**src/rtl/mem_access_stage_pkg.sv**
```systemverilog
// Shared encodings for the MEM stage: funct3 sizes, ResultSrc,
// FSM states and controlW bit positions.
package mem_access_stage_pkg;

  localparam logic [2:0] F3_B  = 3'b000;
  localparam logic [2:0] F3_H  = 3'b001;
  localparam logic [2:0] F3_W  = 3'b010;
  localparam logic [2:0] F3_BU = 3'b100;
  localparam logic [2:0] F3_HU = 3'b101;

  localparam logic [1:0] RS_ALU = 2'b00;
  localparam logic [1:0] RS_MEM = 2'b01;
  localparam logic [1:0] RS_PC4 = 2'b10;

  localparam int CW_RW    = 2;
  localparam int CW_RS_HI = 1;
  localparam int CW_RS_LO = 0;

  typedef enum logic {
    IDLE,
    WAIT
  } state_t;

  typedef enum logic [1:0] {
    SZ_B,
    SZ_H,
    SZ_W
  } size_t;

  // Unlisted funct3 codes fall back to a word access.
  function automatic size_t f3_size(
    input logic [2:0] f3
  );
    size_t s;
    unique case (f3)
      F3_B, F3_BU: s = SZ_B;
      F3_H, F3_HU: s = SZ_H;
      default:     s = SZ_W;
    endcase
    return s;
  endfunction

endpackage

```
**src/rtl/mem_access_stage_lsu_lane_align.sv**
```systemverilog
// Byte-lane logic: store replicate/byte enables, misalign detect,
// and load extract with sign/zero extension.
// Ports: st_* request side (funct3, offset, rs2 data -> wdata, be,
// misalign); ld_* completion side (funct3, offset, word -> data).
module lsu_lane_align
  import mem_access_stage_pkg::*;
#(
  parameter int XLEN = 32
) (
  input  logic [2:0]      st_funct3,
  input  logic [1:0]      st_off,
  input  logic [XLEN-1:0] st_data,
  output logic [XLEN-1:0] st_wdata,
  output logic [3:0]      st_be,
  output logic            st_misalign,
  input  logic [2:0]      ld_funct3,
  input  logic [1:0]      ld_off,
  input  logic [XLEN-1:0] ld_word,
  output logic [XLEN-1:0] ld_data
);

  size_t st_sz;
  size_t ld_sz;
  logic  ld_uns;
  logic [7:0]  ld_b;
  logic [15:0] ld_h;

  assign st_sz  = f3_size(st_funct3);
  assign ld_sz  = f3_size(ld_funct3);
  assign ld_uns = ld_funct3[2];

  always_comb begin
    st_wdata = st_data;
    st_be    = 4'b1111;
    unique case (st_sz)
      SZ_B: begin
        st_wdata = {4{st_data[7:0]}};
        st_be    = 4'b0001 << st_off;
      end
      SZ_H: begin
        st_wdata = {2{st_data[15:0]}};
        st_be    = st_off[1] ? 4'b1100 : 4'b0011;
      end
      default: begin
        st_wdata = st_data;
        st_be    = 4'b1111;
      end
    endcase
  end

  assign st_misalign =
    ((st_sz == SZ_H) && st_off[0]) ||
    ((st_sz == SZ_W) && (st_off != 2'b00));

  always_comb begin
    ld_b = 8'h00;
    unique case (ld_off)
      2'd0: ld_b = ld_word[7:0];
      2'd1: ld_b = ld_word[15:8];
      2'd2: ld_b = ld_word[23:16];
      2'd3: ld_b = ld_word[31:24];
      default: ld_b = 8'h00;
    endcase
  end

  assign ld_h = ld_off[1] ? ld_word[31:16] : ld_word[15:0];

  always_comb begin
    ld_data = ld_word;
    unique case (ld_sz)
      SZ_B: ld_data = ld_uns ?
        {{(XLEN-8){1'b0}}, ld_b} :
        {{(XLEN-8){ld_b[7]}}, ld_b};
      SZ_H: ld_data = ld_uns ?
        {{(XLEN-16){1'b0}}, ld_h} :
        {{(XLEN-16){ld_h[15]}}, ld_h};
      default: ld_data = ld_word;
    endcase
  end

endmodule

```
**src/rtl/mem_access_stage.sv**
```systemverilog
// MEM stage with data-memory req/ready handshake and MEM/WB register.
// Ports: EX/MEM fields in (*M), dmem_* bus, stallM upstream, *W out.
module mem_access_stage
  import mem_access_stage_pkg::*;
#(
  parameter int XLEN = 32,
  parameter int REGW = 5
) (
  input  logic            clk,
  input  logic            rst_n,
  input  logic            validM,
  input  logic [XLEN-1:0] ALUResultM,
  input  logic [XLEN-1:0] WriteDataM,
  input  logic [XLEN-1:0] PCPlus4M,
  input  logic [REGW-1:0] RdM,
  input  logic            RegWriteM,
  input  logic [1:0]      ResultSrcM,
  input  logic            MemReadM,
  input  logic            MemWriteM,
  input  logic [2:0]      funct3M,
  output logic            dmem_req,
  output logic            dmem_we,
  output logic [XLEN-1:0] dmem_addr,
  output logic [XLEN-1:0] dmem_wdata,
  output logic [3:0]      dmem_be,
  input  logic            dmem_ready,
  input  logic [XLEN-1:0] dmem_rdata,
  output logic            stallM,
  output logic [XLEN-1:0] ALUResultW,
  output logic [XLEN-1:0] ReadDataW,
  output logic [XLEN-1:0] PCPlus4W,
  output logic [REGW-1:0] RdW,
  output logic [2:0]      controlW,
  output logic            misalignW
);

  state_t state;

  logic [XLEN-1:0] addr_q;
  logic [XLEN-1:0] wdata_q;
  logic [3:0]      be_q;
  logic            we_q;
  logic [2:0]      f3_q;
  logic [1:0]      off_q;

  logic            in_wait;
  logic            mem_op;
  logic            st_mis;
  logic            misalign;
  logic            issue;
  logic            done;
  logic            load_done;
  logic [XLEN-1:0] st_wdata;
  logic [3:0]      st_be;
  logic [XLEN-1:0] ld_data;
  logic [XLEN-1:0] cur_addr;

  assign in_wait  = (state == WAIT);
  assign mem_op   = validM & (MemReadM | MemWriteM);
  assign cur_addr = {ALUResultM[XLEN-1:2], 2'b00};

  lsu_lane_align #(
    .XLEN(XLEN)
  ) u_align (
    .st_funct3  (funct3M),
    .st_off     (ALUResultM[1:0]),
    .st_data    (WriteDataM),
    .st_wdata   (st_wdata),
    .st_be      (st_be),
    .st_misalign(st_mis),
    .ld_funct3  (in_wait ? f3_q : funct3M),
    .ld_off     (in_wait ? off_q : ALUResultM[1:0]),
    .ld_word    (dmem_rdata),
    .ld_data    (ld_data)
  );

  // Misalignment only matters when a new access is being considered.
  assign misalign = mem_op & st_mis & ~in_wait;
  assign issue    = ~in_wait & mem_op & ~misalign;

  // rst_n gates the bus so it drops mid-transaction without a clock.
  assign dmem_req   = rst_n & (issue | in_wait);
  assign dmem_we    = dmem_req & (in_wait ? we_q : MemWriteM);
  assign dmem_addr  = in_wait ? addr_q : cur_addr;
  assign dmem_wdata = in_wait ? wdata_q : st_wdata;
  assign dmem_be    = in_wait ? be_q : st_be;

  assign stallM    = dmem_req & ~dmem_ready;
  assign done      = dmem_req & dmem_ready;
  // Store wins when both read and write are set.
  assign load_done = done & ~(in_wait ? we_q : MemWriteM);

  always_ff @(posedge clk or negedge rst_n) begin
    if (!rst_n) begin
      state      <= IDLE;
      addr_q     <= '0;
      wdata_q    <= '0;
      be_q       <= '0;
      we_q       <= 1'b0;
      f3_q       <= '0;
      off_q      <= '0;
      ALUResultW <= '0;
      ReadDataW  <= '0;
      PCPlus4W   <= '0;
      RdW        <= '0;
      controlW   <= '0;
      misalignW  <= 1'b0;
    end else begin
      unique case (state)
        IDLE: begin
          if (issue && !dmem_ready) begin
            state   <= WAIT;
            addr_q  <= cur_addr;
            wdata_q <= st_wdata;
            be_q    <= st_be;
            we_q    <= MemWriteM;
            f3_q    <= funct3M;
            off_q   <= ALUResultM[1:0];
          end
        end
        WAIT: begin
          if (dmem_ready) state <= IDLE;
        end
        default: state <= IDLE;
      endcase

      if (stallM) begin
        controlW  <= '0;
        misalignW <= 1'b0;
      end else begin
        ALUResultW <= ALUResultM;
        PCPlus4W   <= PCPlus4M;
        RdW        <= RdM;
        ReadDataW  <= load_done ? ld_data : '0;
        misalignW  <= misalign;
        if (validM) begin
          controlW[CW_RW] <= RegWriteM & ~misalign;
          controlW[CW_RS_HI:CW_RS_LO] <= ResultSrcM;
        end else begin
          controlW <= '0;
        end
      end
    end
  end

endmodule

```
**config.mk**
```make
export PLATFORM = asap7
export DESIGN_NAME = mem_access_stage
export DESIGN_NICKNAME = d
export VERILOG_FILES = /design/src/rtl/mem_access_stage_pkg.sv /design/src/rtl/mem_access_stage_lsu_lane_align.sv /design/src/rtl/mem_access_stage.sv
export SDC_FILE = /design/constraint.sdc
export NUM_CORES = 1
export LEC_CHECK = 0
export BUFFER_PORTS_ARGS = -buffer_cell BUFx2_ASAP7_75t_R
export CORE_MARGIN = 1
export CORE_UTILIZATION = 49
export CORNER = WC
export CTS_CLUSTER_DIAMETER = 50
export DETAILED_ROUTE_END_ITERATION = 7
export GPL_ROUTABILITY_DRIVEN = 1
export PLACE_DENSITY = 0.88
export SLEW_MARGIN = 30
export SYNTH_ARGS = -nofsm -noshare
export SYNTH_HDL_FRONTEND = slang
export SYNTH_SLANG_ARGS = --single-unit
```
**constraint.sdc**
```tcl
# times in ps, capacitances in fF
create_clock -name clk -period 475 [get_ports clk]
set_input_delay 23.75 -clock clk [delete_from_list [all_inputs] [get_ports clk]]
set_output_delay 23.75 -clock clk [all_outputs]
set_load 0.5 [all_outputs]
```
==> results of run 1 <==
layout make-up:
class	count	area, um2
Tie cell	180	7.87
Clock inverter	12	1.27
Multi-Input combinational cell	616	61.8
Clock buffer	18	3.44
Timing Repair Buffer	774	63.5
Sequential cell	178	67.5
Inverter	143	6.31
Tap cell	124	3.62
Fill cell	1107	68.6
worst paths after layout:
path,to,slack (ps),depth (start not counted)
worst max-delay path,ReadDataW[14],-37,8
worst min-delay path,ReadDataW[15],4,4
worst max register to register,ReadDataW[14],-37,8
worst min register to register,ReadDataW[4],84,1
max in group asynchronous,addr_q[4],299,8
min in group asynchronous,ALUResultW[7],17,6
routing by layer:
metal,part of all wire,global-route usage,wire [um]
M4,0.17,0.0514,860
M3,0.51,0.317,2530
M7,0,0,0
M6,0.00020,0,1
M2,0.26,0.308,1290
M5,0.054,0.0437,269
sequential cells by signal, summed over array words and instances (netlist names):
name and flops:
ALUResultW 32, PCPlus4W 32, ReadDataW 32, wdata_q 32
addr_q 30, RdW 5, be_q 4, controlW 3
f3_q 3, off_q 2, in_wait 1, misalignW 1
we_q 1
where the power goes:
group / switching (mW) / leakage, nW / internal (mW) / total (mW)
clock network: 0.138 / 87.3 / 0.128 / 0.266
logic: 0.151 / 1830 / 0.184 / 0.337
registers: 0.0423 / 415 / 0.341 / 0.384
stage by stage:
step / area, um2 / setup TNS, ps / utilization / cells
floorplan: 150 / -59.4 / - / 1221
global placement: 172 / -958 / 0.607 / 1594
detailed placement: 172 / -1699 / 0.607 / 1594
CTS: 205 / -581 / 0.721 / 1981
global route: 215 / -2364 / 0.758 / 2045
finish: 215 / -1471 / 0.758 / 2045
kinds of logic after synthesis:
kind of cell    after synthesis
simple gates                259
other cells                   2
compound gates              353
flops                       178
buf+inv                     251
cell usage after synthesis, drive strengths merged (4+ instances only):
library cell,count,area share
AO221,17,0.017
INV,143,0.044
NOR2,110,0.068
AND2,34,0.021
AO222,8,0.0098
OA211,24,0.020
AO32,26,0.021
AOI21,40,0.033
NAND2,26,0.016
AO21,196,0.12
OA222,7,0.0086
AND3,76,0.048
OR3,4,0.0025
BUF,108,0.059
OAI22,7,0.0072
DFFASRHQN,178,0.47
OA21,26,0.019
OR2,4,0.0025
critical path, stage by stage (launching register included):
cell,delay (ps)
DFFASRHQNx1,119
BUFx3,48
BUFx6f,28
BUFx6f,27
AND4x1,25
OR3x1,61
OA211x2,73
AO222x2,71
AO32x1,49
timing repair:
action,CTS,global route
pin swaps,12,54
setup buffers,19,11
endpoints found under the setup margin,217,192
gates resized for setup,44,103
hold buffers,332,39
endpoints found under the hold margin,257,70
cloned,6,9
==> reports/summary.txt, run 1 <==
STATUS
------------------------------------------------------------------------------
Run status ...................................................... finished, violations left
Failing checks .................................................. negative setup slack

GLOBAL ROUTE
------------------------------------------------------------------------------
Global-route wire length before repair ..........................      6860 um
Global route total overflow .....................................            0
Largest net degree at the start of global routing ...............           82
Number of global-route vias before repair .......................       13,100
Overall Global Routing Usage ....................................        0.147

DETAILED ROUTING
------------------------------------------------------------------------------
Total wire length after detailed routing ........................      4950 um
Via count of the routed design ..................................       14,700
Detailed router's first-iteration violation count ...............          435
Number of nets with antenna violations after detailed routing ...            0
Average vias per placed instance ................................         7.21
Post-detailed-route DRC marker count ............................            0
Average wire per standard cell ..................................      2.42 um
Number of detailed-routing iterations run before antenna repair .            4

SETUP PATH
------------------------------------------------------------------------------
Crit. Startpoint ................................................      in_wait
CP endpoint kind ................................................    flip-flop
Arrival time of data at the critical path endpoint ..............       627 ps
Crit start category .............................................    flip-flop
Worst setup path class .......................................... flip-flop to flip-flop
Reg-to-reg critical path startpoint .............................      in_wait
Data required time at the worst endpoint ........................       590 ps
Largest fanout on the critical path .............................            7

STA
------------------------------------------------------------------------------
Shortest period the worst path allows ...........................       512 ps
Final-report hold violation count ...............................            0
Final worst setup slack .........................................     -37.3 ps
Final worst-path cycle share ....................................         1.08
# setup viols final .............................................           74
Transition at the pin with the smallest max-transition slack ....       186 ps
Unrepaired setup endpoints after global routing .................          yes
Final Slew Violations ...........................................            0
Peak clock frequency supported by timing ........................     1.95 GHz
Worst slew margin relative to its limit .........................        0.417
Final Skew ......................................................      6.47 ps
Smallest hold slack .............................................      4.39 ps

CLOCKING
------------------------------------------------------------------------------
Clock tree root driver cell .....................................        BUFx4
Insertion delay of the later-clocked pin in the worst-skew pair .       125 ps
Clock transition at the registers of the reported paths .........        26 ps
Clock tree sinks ................................................          178
Num CTS Buffers .................................................           17
Maximum number of buffers from clock root to sink ...............            2
Number of H-tree levels .........................................            4
CTS tree ........................................................         done

SYNTH
------------------------------------------------------------------------------
Most instantiated flip-flop cell in the synthesis netlist .......  DFFASRHQNx1
Sequential share of the synthesized area ........................        0.475
Simple-gate share of the synthesized area .......................        0.161
Synthesized-area fraction occupied by xor and xnor cells ........            0
Yosys reg bits ..................................................          178
Synthesis Warnings ..............................................            1
Mean instance size in the synthesized netlist ...................    0.136 um2
Synthesized-area fraction occupied by ao, oa, aoi and oai cells .        0.260
Synthesized-area fraction occupied by adder cells ...............            0
Count of different cell masters after synthesis .................           29
Main combinational cell family by area after synthesis .......... compound AO/OA/AOI/OAI gates
Area of the mapped netlist ......................................      142 um2
Gate count after technology mapping .............................        1,043
Fraction of registers with async set/reset ......................         1.00

FINISH
------------------------------------------------------------------------------
Highest-count cells in the layout ignoring fill and taps ........ BUFx2, DFFASRHQNx1, TIEHIx1, AO21x1, INVx1
Diode insertion count for antenna repair ........................            0
Layout cell share with drive strength beyond 1 ..................        0.499
Layout area overhead ............................................        51.4%
Most common cell after layout, fill and taps aside ..............        BUFx2
Final net count .................................................        2,055

POWER AND IR DROP
------------------------------------------------------------------------------
Highest ir drop seen on vdd .....................................      2.24 mV
Power, Total ....................................................     0.987 mW
Total power per unit cell area ..................................  4590 mW/mm2
Static leakage ..................................................      2330 nW

RUN
------------------------------------------------------------------------------
Max-capacitance violation count .................................            0

MIN PATH
------------------------------------------------------------------------------
Class of the tightest hold or removal check ..................... primary input to flip-flop
Worst hold path startpoint ...................................... dmem_rdata[15]

FLOORPLANNING
------------------------------------------------------------------------------
Vertical die dimension ..........................................      19.0 um
X dimension of the die ..........................................      19.0 um
Core region area ................................................      284 um2
Die Outline Area ................................................      362 um2
Row cnt .........................................................           62
I/O pin count ...................................................          321
Initial core utilization ........................................        0.501

PLACEMENT
------------------------------------------------------------------------------
Port Buf Inserts ................................................          318
Placed wire-length estimate .....................................      2670 um
Gp weighted congestion ..........................................        0.578
Pre-CTS setup slack .............................................     -24.2 ps

Note: power is estimated with default switching activity, not from simulation.
==> run 2, diff against run 1 <==
BUFFER_PORTS_ARGS = default   (was -buffer_cell BUFx2_ASAP7_75t_R)
CORE_UTILIZATION = 58   (was 49)
DONT_BUFFER_PORTS = 1   (was default)
SYNTH_HIERARCHICAL = 1   (was default)
SYNTH_MINIMUM_KEEP_SIZE = 0   (was default)
==> run 2 against run 1 <==
The flow finishes with violations (negative hold slack, negative setup slack). Largest power group unchanged. Largest cell class is now multi-input combinational cells. Clock power grew 13%. Worst hold slack got worse by 61 ps. Final cell count is 11% lower. Flip-flop and latch count did not move.
==> reports/summary.txt, run 2 <==
GLOBAL ROUTE
------------------------------------------------------------------------------
Number of global-route vias before repair .......................       12,000   was 13,100
M2 usage ........................................................        0.307   was 0.308
Most crowded layer after global routing .........................           M3   unchanged
Largest net degree at the start of global routing ...............          318   was 82
Overall Global Routing Usage ....................................        0.152   was 0.147
Routing usage on M3 .............................................        0.311   was 0.317
Global-route wire length before repair ..........................      6610 um   was 6860 um
GR Util M4 ......................................................       0.0731   was 0.0514
Global route total overflow .....................................            0   unchanged

FLOORPLANNING
------------------------------------------------------------------------------
Row cnt .........................................................           60   was 62
Die Outline Area ................................................      339 um2   was 362 um2
Initial core utilization ........................................        0.590   was 0.501
I/O pin count ...................................................          321   unchanged
X dimension of the die ..........................................      18.4 um   was 19.0 um
Vertical die dimension ..........................................      18.4 um   was 19.0 um
Core region area ................................................      265 um2   was 284 um2

CLOCKING
------------------------------------------------------------------------------
Insertion delay of the later-clocked pin in the worst-skew pair .       128 ps   was 125 ps
Clock tree root driver cell .....................................        BUFx4   unchanged
Clock transition at the registers of the reported paths .........        29 ps   was 26 ps
Clock tree sinks ................................................          178   unchanged
Number of H-tree levels .........................................            4   unchanged
CTS tree ........................................................         done   unchanged
Num CTS Buffers .................................................           17   unchanged
Maximum number of buffers from clock root to sink ...............            2   unchanged

STA
------------------------------------------------------------------------------
Transition at the pin with the smallest max-transition slack ....       267 ps   was 186 ps
Peak clock frequency supported by timing ........................     1.88 GHz   was 1.95 GHz
Smallest hold slack .............................................     -56.4 ps   was 4.39 ps
Final Slew Violations ...........................................            0   unchanged
Final worst setup slack .........................................     -57.3 ps   was -37.3 ps
Shortest period the worst path allows ...........................       532 ps   was 512 ps
Unrepaired setup endpoints after global routing .................          yes   unchanged
Final worst-path cycle share ....................................         1.12   was 1.08
Worst slew margin relative to its limit .........................        0.164   was 0.417
Final-report hold violation count ...............................           32   was 0
Final Skew ......................................................      11.3 ps   was 6.47 ps
# setup viols final .............................................           34   was 74

PLACEMENT
------------------------------------------------------------------------------
Placed cells ....................................................        1,330   was 1,594
Placed wire-length estimate .....................................      2630 um   was 2670 um
Gp weighted congestion ..........................................        0.621   was 0.578
Port Buf Inserts ................................................            0   was 318

SYNTH
------------------------------------------------------------------------------
Gate count after technology mapping .............................        1,182   was 1,043
Sequential share of the synthesized area ........................        0.431   was 0.475
Synthesis Warnings ..............................................           33   was 1
Most used standard cells in the synthesized netlist ............. AO21x1, DFFASRHQNx1, BUFx2   was DFFASRHQNx1, AO21x1, INVx1
Area of the mapped netlist ......................................      156 um2   was 142 um2
Most instantiated flip-flop cell in the synthesis netlist .......  DFFASRHQNx1   unchanged
Count of different cell masters after synthesis .................           31   was 29
Area fraction of the dominant cell type after synthesis .........        0.431   was 0.475
Top-count cell post-synth .......................................       AO21x1   was DFFASRHQNx1
Yosys reg bits ..................................................          178   unchanged
Fraction of registers with async set/reset ......................         1.00   unchanged
Synth area leaders .............................................. DFFASRHQNx1, AO21x1, BUFx2   was DFFASRHQNx1, AO21x1, NOR2x1
Mean instance size in the synthesized netlist ...................    0.132 um2   was 0.136 um2
Cell type contributing the most total cell area after synthesis .  DFFASRHQNx1   unchanged

SETUP PATH
------------------------------------------------------------------------------
Largest fanout on the critical path .............................           13   was 7
Arrival time of data at the critical path endpoint ..............       646 ps   was 627 ps
CP endpoint kind ................................................    flip-flop   unchanged
Worst setup path class .......................................... flip-flop to flip-flop   unchanged
Data required time at the worst endpoint ........................       589 ps   was 590 ps
Crit start category .............................................    flip-flop   unchanged

DETAILED ROUTING
------------------------------------------------------------------------------
Number of detailed-routing iterations run before antenna repair .            5   was 4
Detailed router's first-iteration violation count ...............          558   was 435
Post-detailed-route DRC marker count ............................            0   unchanged
Total wire length after detailed routing ........................      5060 um   was 4950 um
Average wire per standard cell ..................................      2.76 um   was 2.42 um
Via count of the routed design ..................................       14,700   about the same
Number of nets with antenna violations after detailed routing ...            0   unchanged
Average vias per placed instance ................................         8.06   was 7.21

STATUS
------------------------------------------------------------------------------
Failing checks .................................................. negative hold slack, negative setup slack   was negative setup slack
Run status ...................................................... finished, violations left   unchanged

RUN
------------------------------------------------------------------------------
Max-capacitance violation count .................................            0   unchanged

FINISH
------------------------------------------------------------------------------
Most common cell after layout, fill and taps aside ..............        BUFx2   unchanged
Highest-count cells in the layout ignoring fill and taps ........ BUFx2, AO21x1, DFFASRHQNx1, TIEHIx1, INVx1   was BUFx2, DFFASRHQNx1, TIEHIx1, AO21x1, INVx1
Layout cell share with drive strength beyond 1 ..................        0.388   was 0.499
Diode insertion count for antenna repair ........................            0   unchanged
Cell Count, Final, Fillers Out ..................................        1,830   was 2,045
Final net count .................................................        1,842   was 2,055
Layout area overhead ............................................        28.3%   was 51.4%

POWER AND IR DROP
------------------------------------------------------------------------------
Static leakage ..................................................      1980 nW   was 2330 nW
Total power per unit cell area ..................................  4970 mW/mm2   was 4590 mW/mm2
Power, Total ....................................................     0.997 mW   was 0.987 mW
Highest ir drop seen on vdd .....................................      2.77 mV   was 2.24 mV

MIN PATH
------------------------------------------------------------------------------
Class of the tightest hold or removal check ..................... primary input to flip-flop   unchanged

[run 2: changes by cell type after synthesis, moves of 20 or more]
cell / before / now
NOR2x1: 110 / 74
AND5x1: 0 / 32
AO21x2: 20 / 0
AND3x1: 75 / 102
AO32x1: 26 / 68
INVx1: 143 / 117
BUFx2: 81 / 168
AOI21x1: 40 / 73
OA211x2: 24 / 4
[run 2: power breakdown]
part	switching, mW	total, mW	internal (mW)
Clock	0.163	0.300	0.137
Combinational	0.153	0.312	0.158
Sequential	0.0432	0.385	0.341
Total	0.359	0.997	0.636
[run 2: routing by layer]
metal / wire, um / share of wire / vias up
M1: - / - / 4933
M5: 350 / 0.069 / 6
M3: 2530 / 0.50 / 1931
M2: 1260 / 0.25 / 7526
M6: 0 / 0 / 4
M4: 903 / 0.18 / 347
M7: 7 / 0.0014 / -
[run 2: per-stage QoR]
| step | setup slack (ps) | utilization | TNS [ps] | area (um2) |
|---|---|---|---|---|
| 5_1_grt | -65.6 | 0.758 | -1916 | 201 |
| 2_1_floorplan | -122 | - | -3284 | 165 |
| 3_5_place_dp | -56.1 | 0.595 | -4265 | 158 |
| 6_report | -57.3 | 0.758 | -1446 | 201 |
| 3_3_place_gp | -45.0 | 0.593 | -3444 | 157 |
| 4_1_cts | -47.7 | 0.698 | -1309 | 185 |
[run 2: worst max-delay path, cell delays in order, from the launching register on]
cell and delay [ps]:
DFFASRHQNx1 97, BUFx3 41, BUFx6f 29, NOR2x1 16
AO21x1 35, INVx2 20, AND3x4 41, AO32x2 61
BUFx6f 37, AO222x2 64, AND5x1 38, OA21x2 37
[run 2: area by class of cell]
| class | instances | area [um2] |
|---|---|---|
| Multi-Input combinational cell | 688 | 69.2 |
| Fill cell | 1043 | 64.3 |
| Inverter | 119 | 5.34 |
| Clock buffer | 17 | 3.37 |
| Sequential cell | 178 | 67.5 |
| Clock inverter | 15 | 2.83 |
| Timing Repair Buffer | 513 | 41.2 |
| Tap cell | 120 | 3.50 |
| Tie cell | 180 | 7.87 |
[run 2: cell families (layout without fill, tap and decap cells)]
| group | Yosys count | in the layout | share of synthesized area |
|---|---|---|---|
| AOI/OAI and AO/OA | 415 | 415 | 0.280 |
| buffers and inverters | 315 | 664 | 0.130 |
| DFF | 178 | 178 | 0.431 |
| other | 2 | 180 | 0.000559 |
| and+or+nand+nor | 272 | 273 | 0.158 |
[run 2: timing repair]
| action | CTS | global route |
|---|---|---|
| setup endpoints to repair | 223 | 111 |
| pin swaps | 4 | 25 |
| gates cloned | 2 | 2 |
| endpoints found under the hold margin | 356 | 257 |
| hold buffers | 275 | 182 |
| setup buffers | 2 | 1 |
| resized for setup | 24 | 19 |
[run 2: path summary, 6_finish.rpt]
check	from	endpoint	slack (ps)	depth (start not counted)
max in group asynchronous	rst_n	ALUResultW[17]	220	7
setup / recovery	in_wait	ReadDataW[9]	-57	11
setup reg to reg	in_wait	ReadDataW[9]	-57	11
hold reg to reg	be_q[3]	be_q[3]	108	2
min in group asynchronous	rst_n	ReadDataW[12]	12	6
hold / removal	dmem_ready	ReadDataW[23]	-56	2
==> run 3, diff against run 2 <==
BUFFER_PORTS_ARGS = -buffer_cell BUFx2_ASAP7_75t_R   (was default)
CORE_UTILIZATION = 49   (was 58)
DONT_BUFFER_PORTS = default   (was 1)
PLACE_DENSITY = 0.87   (was 0.88)
==> run 3 against run 2 <==
The flow finishes with violations (negative setup slack). Clock skew fell by 3.2 ps. Largest power group unchanged. Final cell count grew 10%. Critical endpoint is now ReadDataW[8]. Flip-flop and latch count unchanged. Maximum frequency decreased by 0.94%. Sequential power is essentially flat. Wire length shrank 4.2%. Global-route usage down 0.62 points.
==> reports/summary.txt, run 3 (synthesis results as in run 2) <==
SETUP PATH
------------------------------------------------------------------------------
Critical path depth in cells ....................................           10   was 11
Max stage delay on crit path ....................................       106 ps   was 97 ps
Crit. Startpoint ................................................      in_wait   unchanged
Arrival time of data at the critical path endpoint ..............       653 ps   was 646 ps
Reg-to-reg critical path startpoint .............................      in_wait   unchanged
CP max-delay cell ...............................................  DFFASRHQNx1   unchanged
Crit start category .............................................    flip-flop   unchanged
Worst reg-to-reg path cell count ................................           10   was 11
Critical register-to-register path endpoint ..................... ReadDataW[8]   was ReadDataW[9]
End point of the critical path .................................. ReadDataW[8]   was ReadDataW[9]
Worst setup path class .......................................... flip-flop to flip-flop   unchanged
CP endpoint kind ................................................    flip-flop   unchanged
Setup slack on the worst flop-to-flop path ......................       -62 ps   was -57 ps
Critical path cell sequence ..................................... BUFx3, NOR2x1, AO21x2, AND2x2, AO21x1, AO32x2, BUFx6f, AO222x2, AND5x1, OA21x2   was BUFx3, BUFx6f, NOR2x1, AO21x1, INVx2, AND3x4, AO32x2, BUFx6f, AO222x2, AND5x1, OA21x2
Kind of cell adding the most delay to the critical path ......... compound AO/OA/AOI/OAI gates   unchanged
Largest fanout on the critical path .............................           13   unchanged
Buffers & Inverters on Critical Path ............................            2   was 4
Data required time at the worst endpoint ........................       591 ps   was 589 ps

CLOCKING
------------------------------------------------------------------------------
Num CTS Buffers .................................................           17   unchanged
Insertion delay of the later-clocked pin in the worst-skew pair .       126 ps   was 128 ps
Clock tree root driver cell .....................................        BUFx4   unchanged
Number of H-tree levels .........................................            4   unchanged
Clock transition at the registers of the reported paths .........        27 ps   was 29 ps
Clock tree sinks ................................................          178   unchanged
CTS tree ........................................................         done   unchanged
Maximum number of buffers from clock root to sink ...............            2   unchanged

FLOORPLANNING
------------------------------------------------------------------------------
Vertical die dimension ..........................................      19.9 um   was 18.4 um
Initial core utilization ........................................        0.500   was 0.590
X dimension of the die ..........................................      19.9 um   was 18.4 um
Row cnt .........................................................           65   was 60
Die Outline Area ................................................      395 um2   was 339 um2
Core region area ................................................      313 um2   was 265 um2
I/O pin count ...................................................          321   unchanged

PLACEMENT
------------------------------------------------------------------------------
Placed wire-length estimate .....................................      2940 um   was 2630 um
Post-Place Cell Area ............................................      182 um2   was 158 um2
Placed cells ....................................................        1,670   was 1,330
Gp weighted congestion ..........................................        0.592   was 0.621
Port Buf Inserts ................................................          318   was 0

FINISH
------------------------------------------------------------------------------
Most common cell after layout, fill and taps aside ..............        BUFx2   unchanged
Final net count .................................................        2,016   was 1,842
Final-layout fill cell count ....................................        1,311   was 1,043
Post-layout utilization of the core .............................        0.676   was 0.758
Highest-count cells in the layout ignoring fill and taps ........ BUFx2, AO21x1, DFFASRHQNx1, TIEHIx1, INVx1   unchanged
Layout cell share with drive strength beyond 1 ..................        0.443   was 0.388
Diode insertion count for antenna repair ........................            0   unchanged
Layout area overhead ............................................        35.1%   was 28.3%
Post-route cell area ............................................      211 um2   was 201 um2
Cell Count, Final, Fillers Out ..................................        2,014   was 1,830

STA
------------------------------------------------------------------------------
Final-report hold violation count ...............................            0   was 32
Unrepaired setup endpoints after global routing .................          yes   unchanged
Final worst setup slack .........................................     -62.3 ps   was -57.3 ps
Shortest period the worst path allows ...........................       537 ps   was 532 ps
Final Skew ......................................................      8.07 ps   was 11.3 ps
Peak clock frequency supported by timing ........................     1.86 GHz   was 1.88 GHz
Final worst-path cycle share ....................................         1.13   was 1.12
Final Slew Violations ...........................................            0   unchanged
Worst slew margin relative to its limit .........................        0.384   was 0.164
# setup viols final .............................................          100   was 34
Transition at the pin with the smallest max-transition slack ....       197 ps   was 267 ps

GLOBAL ROUTE
------------------------------------------------------------------------------
Overall Global Routing Usage ....................................        0.146   was 0.152
Largest net degree at the start of global routing ...............           80   was 318
Global-route wire length before repair ..........................      7280 um   was 6610 um
Number of global-route vias before repair .......................       13,800   was 12,000
Global route total overflow .....................................            0   unchanged

STATUS
------------------------------------------------------------------------------
Failing checks .................................................. negative setup slack   was negative hold slack, negative setup slack
Run status ...................................................... finished, violations left   unchanged

MIN PATH
------------------------------------------------------------------------------
Class of the tightest hold or removal check ..................... primary input to flip-flop   unchanged

RUN
------------------------------------------------------------------------------
Max-capacitance violation count .................................            0   unchanged

DETAILED ROUTING
------------------------------------------------------------------------------
Average wire per standard cell ..................................      2.40 um   was 2.76 um
Number of nets with antenna violations after detailed routing ...            0   unchanged
Total wire length after detailed routing ........................      4840 um   was 5060 um
Post-detailed-route DRC marker count ............................            0   unchanged
Average vias per placed instance ................................         7.42   was 8.06
Via count of the routed design ..................................       15,000   was 14,700
Number of detailed-routing iterations run before antenna repair .            5   unchanged
Detailed router's first-iteration violation count ...............          553   was 558

POWER AND IR DROP
------------------------------------------------------------------------------
Static leakage ..................................................      2130 nW   was 1980 nW
Highest ir drop seen on vdd .....................................      2.34 mV   was 2.77 mV
Power, Total ....................................................      1.01 mW   was 0.997 mW
Total power per unit cell area ..................................  4770 mW/mm2   was 4970 mW/mm2

[run 3: area by class of cell]
type	instances	area [um2]	area share
Inverter	119	5.32	0.0252
Clock buffer	21	4.02	0.0190
Tap cell	130	3.79	0.0179
Sequential cell	178	67.5	0.319
Clock inverter	11	1.36	0.00642
Multi-Input combinational cell	688	69.0	0.326
Tie cell	180	7.87	0.0373
Timing Repair Buffer	687	52.5	0.248
[run 3: power breakdown]
| group | internal, mW | switching, mW |
|---|---|---|
| sequential | 0.342 | 0.0405 |
| clock | 0.149 | 0.140 |
| combinational | 0.175 | 0.160 |
| total | 0.665 | 0.341 |
[run 3: through the flow]
| stage | setup TNS [ps] | hold WS, ps | setup slack (ps) |
|---|---|---|---|
| after floorplan | -3284 | -4.50 | -122 |
| after global placement | -1513 | 43.6 | -49.2 |
| after detailed placement | -1761 | 43.1 | -56.8 |
| after CTS | -3470 | 0.256 | -56.4 |
| after global routing | -5479 | 0.0241 | -72.2 |
| final | -4028 | 6.19 | -62.3 |
[run 3: timing repair]
action                                 4_1_cts  5_1_grt
pin swaps                                    1        1
endpoints found under the hold margin      213        8
resized for setup                           19        0
gates cloned                                 4        1
setup endpoints to repair                  169      169
hold buffers                               292        8
setup buffers                                3        4
[run 3: worst min path at each step]
stage	from	to	slack, ps	depth (start not counted)
floorplan	rst_n	ALUResultW[0]	-4	0
global placement	rst_n	ReadDataW[0]	44	1
detailed placement	rst_n	ReadDataW[26]	43	1
CTS	dmem_rdata[22]	ReadDataW[22]	0.3	4
global route	WriteDataM[20]	wdata_q[20]	0.02	5
finish	dmem_rdata[26]	ReadDataW[26]	6	4
[run 3: per-layer routing]
| layer | wire [um] | vias up | GRT usage |
|---|---|---|---|
| M7 | 0 | - | 0 |
| M6 | 0 | 0 | 0 |
| M5 | 282 | 0 | 0.0529 |
| M4 | 780 | 265 | 0.0502 |
| M3 | 2440 | 1585 | 0.309 |
| M2 | 1340 | 7819 | 0.300 |
| M1 | - | 5283 | - |
[run 3: worst min-delay path, delay by kind of cell]
kind,cells,cell delay (ps)
compound gates,2,74
buf+inv,1,28
simple gates,1,32
